--- config.mk ---
export PLATFORM = asap7
export DESIGN_NAME = mux_scan_sequencer
export DESIGN_NICKNAME = d
export VERILOG_FILES = /design/src/rtl/mux_scan_sequencer.sv
export SDC_FILE = /design/constraint.sdc
export NUM_CORES = 1
export LEC_CHECK = 0
export BUFFER_PORTS_ARGS = -buffer_cell BUFx2_ASAP7_75t_R
export CORE_UTILIZATION = 47
export CORNER = TC
export DETAILED_ROUTE_END_ITERATION = 8
export PLACE_DENSITY = 0.69
export SLEW_MARGIN = 40
export SYNTH_ARGS = -nofsm -noshare
export SYNTH_HDL_FRONTEND = slang
export SYNTH_SLANG_ARGS = --single-unit
--- constraint.sdc ---
# times in ps, capacitances in fF
create_clock -name clock -period 270 [get_ports clock]
set_input_delay 40.5 -clock clock [delete_from_list [all_inputs] [get_ports clock]]
set_output_delay 40.5 -clock clock [all_outputs]
set_load 3 [all_outputs]
--- src/rtl/mux_scan_sequencer.sv ---
// Scan sequencer for a 4:1 mux. It steps the select lines through the enabled channels,
// holds each select for SETTLE_CYCLES, samples the mux output and returns a 4-bit result
// over a valid/ready handshake.
module mux_scan_sequencer #(
  parameter int SETTLE_CYCLES = 2,
  parameter int CNT_W         = 8
) (
  input  logic       clock,
  input  logic       reset,
  input  logic       start,
  input  logic [3:0] mask,
  input  logic       mux_out,
  output logic       s1,
  output logic       s0,
  output logic       busy,
  output logic [3:0] result,
  output logic       result_valid,
  input  logic       result_ready
);

  typedef enum logic [1:0] {
    IDLE   = 2'd0,
    SETTLE = 2'd1,
    DONE   = 2'd2
  } state_e;

  localparam logic [CNT_W-1:0] CNT_LAST = CNT_W'(SETTLE_CYCLES - 1);

  state_e           state_q, state_d;
  logic [CNT_W-1:0] cnt_q, cnt_d;
  logic [3:0]       mask_q, mask_d;
  logic [3:0]       result_q, result_d;
  logic [1:0]       sel_q, sel_d;
  logic [3:0]       higher_en;

  function automatic logic [1:0] lowest_set(input logic [3:0] m);
    logic [1:0] idx;
    idx = 2'd0;
    for (int i = 3; i >= 0; i--) begin
      if (m[i]) idx = 2'(i);
    end
    return idx;
  endfunction

  // Enabled channels strictly above the one currently selected.
  assign higher_en = mask_q & (4'b1110 << sel_q);

  always_comb begin
    // NOTE: every signal gets a default first so no path through the case infers a latch.
    state_d  = state_q;
    cnt_d    = cnt_q;
    mask_d   = mask_q;
    result_d = result_q;
    sel_d    = sel_q;

    unique case (state_q)
      IDLE: begin
        if (start) begin
          mask_d   = mask;
          result_d = 4'b0000;
          cnt_d    = '0;
          if (mask != 4'b0000) begin
            sel_d   = lowest_set(mask);
            state_d = SETTLE;
          end else begin
            state_d = DONE;
          end
        end
      end

      SETTLE: begin
        if (cnt_q == CNT_LAST) begin
          result_d[sel_q] = mux_out;
          cnt_d           = '0;
          if (higher_en != 4'b0000) begin
            sel_d = lowest_set(higher_en);
          end else begin
            state_d = DONE;
          end
        end else begin
          cnt_d = cnt_q + 1'b1;
        end
      end

      DONE: begin
        if (result_ready) state_d = IDLE;
      end

      default: state_d = IDLE;
    endcase
  end

  // NOTE: state registers use non-blocking assignments so every flop updates from pre-edge values.
  always_ff @(posedge clock) begin
    if (reset) begin
      state_q  <= IDLE;
      cnt_q    <= '0;
      mask_q   <= 4'b0000;
      result_q <= 4'b0000;
      sel_q    <= 2'b00;
    end else begin
      state_q  <= state_d;
      cnt_q    <= cnt_d;
      mask_q   <= mask_d;
      result_q <= result_d;
      sel_q    <= sel_d;
    end
  end

  assign s1           = sel_q[1];
  assign s0           = sel_q[0];
  assign busy         = (state_q != IDLE);
  assign result_valid = (state_q == DONE);
  assign result       = result_q;

endmodule

After elaboration in Yosys (flattened, before gate mapping)
Index checks and enable logic that the tools add are counted.
Widths: inputs -> output; s select.
Operators by class
  mux-type cells: 28
  reduce and logical (&&, ||, !) cells: 11
  shift-type cells: 1
  eq/ne operators: 9
  magnitude comparators: 2
  add/subtract/negate cells: 1
  bitwise gates (word level): 1
Operators by type and width (count)
  $mux 2: 17
  $mux 8: 2
  $pmux 8 s2: 1
  $ne 2x2->1 const B: 5
  $add 8x1->8 const B: 1
  $eq 8x1->1 const B: 1
  $mux 4: 2
  $pmux 4 s2: 1
  $reduce_bool 4->1: 2
  $pmux 2 s3: 1
  $reduce_and 5->1: 1
  $and 4x4->4: 1
  $bwmux 4: 1
  $pmux 2 s2: 1
  $reduce_and 2->1: 2
  $reduce_and 4->1: 1
  $reduce_bool 2->1: 2
  $shl 4x2->4 const A: 1
  $lt 2x3->1 const B: 1
  $reduce_and 3->1: 1
  $demux 1 s2: 1
  $eq 2x1->1 const B: 1
  $eq 2x2->1 const B: 1
  $ge 2x1->1 const B: 1
  other kinds (4): 4
Storage, ports and cells
  register bits: 20
  input bits: 9
  word-level logic and storage cells: 58

Logic depth before layout (Yosys ltp)
Gate-level depths: netlist of run 1.
  depth in word-level cells: 9
  depth in mapped cells: 6
  mapped depth without buffers: 5

Worst setup path after synthesis of run 1
OpenSTA, ideal clock, no wires.
  path type: register to register
  start point: register cnt_q[4]
  end point: register sel_q[1]
  library setup time: 6.8 ps
  arrival time: 243.3 ps
  clock period less this slack: 250.1 ps
  buffers on the path: 0
  cell stages (with the launch flop): 6
  required time: 263.2 ps
  path slack: 19.9 ps
  path through: DFFHQNx1 AND4x1 AND5x2 OAI21x1 OR4x1 OA211x2
On the way
  cells in the longest elaborated chain, start to end: 3
Ends and longest elaborated chain
  start: declaration: RTL line 30  | logic [CNT_W-1:0] cnt_q, cnt_d;
  start signal: assignment: RTL line 103  | cnt_q <= cnt_d;
  $eq 8x1->1: RTL line 72  | if (cnt_q == CNT_LAST) begin
  $ne 2x2->1 (no source line)
  $reduce_and 5->1 (no source line)
  end signal: assignment: RTL line 106  | sel_q <= sel_d;
  end: declaration: RTL line 33  | logic [1:0] sel_q, sel_d;
Every way passes these cells.
A chain may end at the register's enable or synchronous reset.

Worst setup path in the final report of run 1
  start point: register cnt_q[5]
  end point: register sel_q[1]
Same word-level chain as after synthesis.

==> results.ini, run 1 <==
[final_layout]
nets = 168
final_layout_size_suffix_gt1_frac = 0.342
mostFrequentLayoutCells = INVx1 (20), BUFx2 (19), DFFHQNx1 (19), AO21x1 (14), NAND2x1 (12)
fin_util = 0.584
fillers = 185
finalNonFillerCells = 200
area_growth_syn_to_layout_pct = 18.3
final_common_cell = INVx1
antennaDiodeCount = 0

[worst_setup_path]
path_buf_inv = 0
crit_type = flip-flop to flip-flop
cp_max_fo = 8
worstSetupEndpointType = flip-flop
worstPathArrival_ps = 301
crit_slowest_cell = DFFHQNx1
cp-start-kind = flip-flop
cp_slowest_stage_delay_ps = 67
crit_family = simple AND/OR/NAND/NOR gates
required_ps = 317
cp_cell_sequence = AND4x1, AND5x2, OAI21x1, OR4x1, OA211x2

[cts]
root_buffer = BUFx2
numCtsBuffers = 3
cts.sinks = 19
htree_levels = 1
cts_resized = 0
tritoncts = done
cts_setup_buffers = 0
postCtsHoldBufs = 0
cts.clk_slew.worst_paths_ps = 34
ctsLongestPathBuffers = 2
clk_latency_ps = 47

[timing]
fin_skew_ps = 4.48
hold_viol_final = 0
finalSetupViolations = 0
slew_headroom = 0.776
worstMarginPinSlew_ps = 71.7
finalCritPeriodShare = 0.940
fmax_ghz = 3.94
final.setup.tns_ps = 0
timing.final.crit_period_ps = 254
rsz0062_at_grt = false
slew_violations = 0

[die]
dieWidth_um = 7.89
rows = 21
start_util = 0.494
die-area_sq_um = 62.3
die_h_um = 7.89
core_area_sq_um = 33.1
pin_count = 17

[place]
place_congestion = 0.486
portBuffers = 16
hpwlAfterDp_um = 233
dp_cells = 196

[grt]
track_usage = 0.0629
grt_first_pass_wirelength_um = 493
first_global_vias = 1183
grt_max_degree = 13
grt_overflow = 0

[detailed_routing]
wl_per_cell_um = 1.50
drt-total-wl_um = 300
remaining_drc_errors = 0
topRoutingLayerUsed = M5
drtIter0Drc = 18
route.layer.m2.wl_um = 128
vias = 1243
vias_per_cell = 6.22
wl_m4_um = 20
route.m3.wl_um = 138
dr.pass1.iters = 2
final_antenna_net_count = 0

[synthesis]
yosys.area_share.simple = 0.285
synthCells = 137
yosys.area_share.adder = 0
synth-xor-area-share = 0.00982
synth_area_sq_um = 16.3
yosysWarnings = 1
synth_compound_area_frac = 0.280
yosysSeqAreaShare = 0.339
synth_comb_area_leader = simple AND/OR/NAND/NOR gates
ys_seq_elements = 19
avgSynthCellArea_sq_um = 0.119
synth_cell_type_count = 25
synth_nets = 146

[pwr]
peakVddDrop_mv = 8.71
leakage_nw = 16.8
power_density_nw_per_um2 = 12700
power_w = 0.000246

[status]
status = complete, no violations

[flow_run]
maxCapViolations = 0

[worst_hold_path]
min_path_type = input pin to flip-flop

==> registers in the layout, indices dropped and copies added, names as in the netlist <==
signal / count
result: 4
state_q: 2
sel_q: 2
cnt_q: 8
mask_q: 3
==> power breakdown <==
group,internal [W],switching (W)
sequential,0.0000941,0.00000900
clock,0.0000270,0.0000270
combinational,0.0000423,0.0000467
==> path summary, 6_finish.rpt <==
| check | start | end | slack [ps] | cells past startpoint |
|---|---|---|---|---|
| setup reg to reg | cnt_q[5] | sel_q[1] | 16 | 5 |
| setup / recovery | cnt_q[5] | sel_q[1] | 16 | 5 |
| hold / removal | result_ready | state_q[1] | 15 | 3 |
| hold reg to reg | result[1] | result[1] | 67 | 2 |
==> synthesized netlist by cell type <==
| cell type | count | area [sq um] |
|---|---|---|
| INVx1 | 20 | 0.875 |
| DFFHQNx1 | 19 | 5.54 |
| AO21x1 | 14 | 1.22 |
| NAND2x1 | 12 | 1.05 |
| OA211x2 | 8 | 0.933 |
| AND2x2 | 7 | 0.612 |
| NOR2x1 | 7 | 0.612 |
| BUFx2 | 6 | 0.437 |
| OR4x1 | 6 | 0.612 |
| OA21x2 | 5 | 0.510 |
| OAI21x1 | 5 | 0.583 |
| OR3x1 | 5 | 0.437 |
| AND3x1 | 4 | 0.350 |
| AO32x1 | 4 | 0.467 |
| AOI21x1 | 4 | 0.467 |
| AND4x1 | 2 | 0.204 |
| AND4x2 | 1 | 0.117 |
| AND5x2 | 1 | 0.292 |
| AOI211x1 | 1 | 0.175 |
| BUFx3 | 1 | 0.0875 |
| NOR3x1 | 1 | 0.160 |
| OA31x2 | 1 | 0.219 |
| OR2x2 | 1 | 0.0875 |
| OR4x2 | 1 | 0.117 |
| XNOR2x2 | 1 | 0.160 |
==> routing by layer <==
metal,track usage,vias up
M7,0,-
M6,0,0
M5,0.0223,0
M4,0.0201,15
M3,0.118,44
M2,0.148,666
M1,-,518
==> cell type report <==
| cell class | count | area [sq um] | share of cell area |
|---|---|---|---|
| flip-flops and latches | 19 | 5.54 | 0.287 |
| well taps | 42 | 1.22 | 0.0634 |
| clock buffers | 4 | 0.423 | 0.0219 |
| inverters | 20 | 0.875 | 0.0453 |
| repair buffers | 24 | 1.87 | 0.0966 |
| multi-input cells | 91 | 9.39 | 0.486 |
==> cells by family (layout without fill, tap and decap cells) <==
kind of cell / after synthesis / after routing
xor gates and xnor gates: 1 / 1
buffers and inverters: 27 / 48
and+or+nand+nor: 48 / 48
AOI/OAI and AO/OA: 42 / 42
DFF: 19 / 19
==> worst min-delay path, cell delays in order <==
cell     delay (ps)
BUFx2            14
OR4x1            17
OAI21x1           8
==> stage by stage <==
step	area (sq um)	hold slack [ps]	setup WS (ps)
after floorplan	16.3	51.4	19.9
after global placement	18.9	66.8	23.5
after detailed placement	18.9	67.9	20.9
after CTS	19.3	14.4	17.8
after global routing	19.3	14.1	10.5
final	19.3	14.5	16.2
Power figures use the tool's default switching activity.
==> run 2: changes to the inputs <==
--- a/config.mk
+++ b/config.mk
@@ -8,6 +8,7 @@
 export BUFFER_PORTS_ARGS = -buffer_cell BUFx2_ASAP7_75t_R
 export CORE_UTILIZATION = 47
 export CORNER = TC
+export CTS_BUF_LIST = BUFx8_ASAP7_75t_R
 export DETAILED_ROUTE_END_ITERATION = 8
 export PLACE_DENSITY = 0.69
 export SLEW_MARGIN = 40
==> results.ini, run 2 (synthesis results as in run 1) <==
[worst_hold_path]
hold_start = result_ready
min_path_type = input pin to flip-flop

[timing]
finalCritPeriodShare = 0.935
rsz0062_at_grt = false
worstMarginPinSlew_ps = 70.9
finalSetupViolations = 0
slew_violations = 0
fin_skew_ps = 1.88
fmax_ghz = 3.96
hold_viol_final = 0
final.setup.tns_ps = 0
timing.final.crit_period_ps = 252
slew_headroom = 0.778

[detailed_routing]
final_antenna_net_count = 0
drtIter0Drc = 13
remaining_drc_errors = 0
dr.pass1.iters = 2
vias = 1236
vias_per_cell = 6.18
drt-total-wl_um = 299
wl_per_cell_um = 1.50

[grt]
grt_first_pass_wirelength_um = 493
track_usage = 0.0633
grt_max_degree = 13
grt_overflow = 0
first_global_vias = 1186

[cts]
postCtsHoldBufs = 0
ctsLongestPathBuffers = 2
tritoncts = done
cts_resized = 0
cts_setup_buffers = 0
cts.sinks = 19
clk_latency_ps = 45
numCtsBuffers = 3
root_buffer = BUFx8
cts.clk_slew.worst_paths_ps = 14
htree_levels = 1

[final_layout]
fillers = 188
area_growth_syn_to_layout_pct = 19.3
antennaDiodeCount = 0
finalInstanceArea_sq_um = 19.5
final_common_cell = INVx1
top_register = cnt_q
nets = 168
largest_register_ffs = 8
mostFrequentLayoutCells = INVx1 (20), DFFHQNx1 (19), BUFx2 (16), AO21x1 (14), NAND2x1 (12)
final_layout_size_suffix_gt1_frac = 0.342

[worst_setup_path]
cp-start-kind = flip-flop
required_ps = 310
worstSetupEndpointType = flip-flop
cp_max_fo = 8
reg2reg_from = cnt_q[5]
crit_start = cnt_q[5]
crit_type = flip-flop to flip-flop
worstPathArrival_ps = 293

[place]
portBuffers = 16
place_congestion = 0.486
hpwlAfterDp_um = 233
place_area_sq_um = 18.9

[die]
dieWidth_um = 7.89
start_util = 0.494
core_area_sq_um = 33.1
die-area_sq_um = 62.3
die_h_um = 7.89
pin_count = 17
rows = 21

[pwr]
peakVddDrop_mv = 9.84
leakage_nw = 17.1
power_density_nw_per_um2 = 13400

[status]
status = complete, no violations

[flow_run]
maxCapViolations = 0

==> run 2: metal layers <==
layer | share of wire | up-vias | routed length, um | track usage
M1 | - | 518 | - | -
M2 | 0.42 | 654 | 127 | 0.144
M5 | 0.043 | 0 | 13 | 0.0245
M3 | 0.46 | 48 | 139 | 0.123
M6 | 0 | 0 | 0 | 0
M7 | 0 | - | 0 | 0
M4 | 0.064 | 16 | 19 | 0.0181
==> run 2: path summary, 6_finish.rpt <==
path                              endpoint  slack, ps  cells past startpoint
worst min register to register   result[1]         68                      2
worst min-delay path            state_q[1]         22                      3
worst max-delay path              sel_q[1]         18                      5
worst max register to register    sel_q[1]         18                      5
==> run 2: worst max-delay path, cell delays in order (launching register included) <==
cell and delay [ps]:
DFFHQNx1 62, AND4x1 35, AND5x2 44, OAI21x1 28, OR4x1 43, OA211x2 36
==> run 2: power breakdown <==
part | total [W] | switching, W | internal [W]
Sequential | 0.000104 | 0.00000901 | 0.0000952
Combinational | 0.0000894 | 0.0000470 | 0.0000423
Clock | 0.0000667 | 0.0000279 | 0.0000388
==> run 2: stage by stage <==
step | std cells | power, W | hold slack [ps] | util | worst slack [ps]
after floorplan | 137 | 0.000182 | 51.4 | - | 19.9
after global placement | 196 | 0.000195 | 66.8 | 0.571 | 23.5
after detailed placement | 196 | 0.000196 | 67.9 | 0.571 | 20.9
after CTS | 200 | 0.000261 | 21.7 | 0.589 | 18.1
after global routing | 200 | 0.000268 | 23.2 | 0.589 | 10.5
final | 200 | 0.000260 | 22.1 | 0.589 | 17.6
==> run 2: layout make-up <==
type	instances	area (sq um)	area share
Tap cell	42	1.22	0.0629
Sequential cell	19	5.54	0.284
Clock buffer	3	0.525	0.0269
Clock inverter	1	0.0583	0.00299
Timing Repair Buffer	24	1.87	0.0958
Inverter	20	0.875	0.0449
Multi-Input combinational cell	91	9.39	0.482
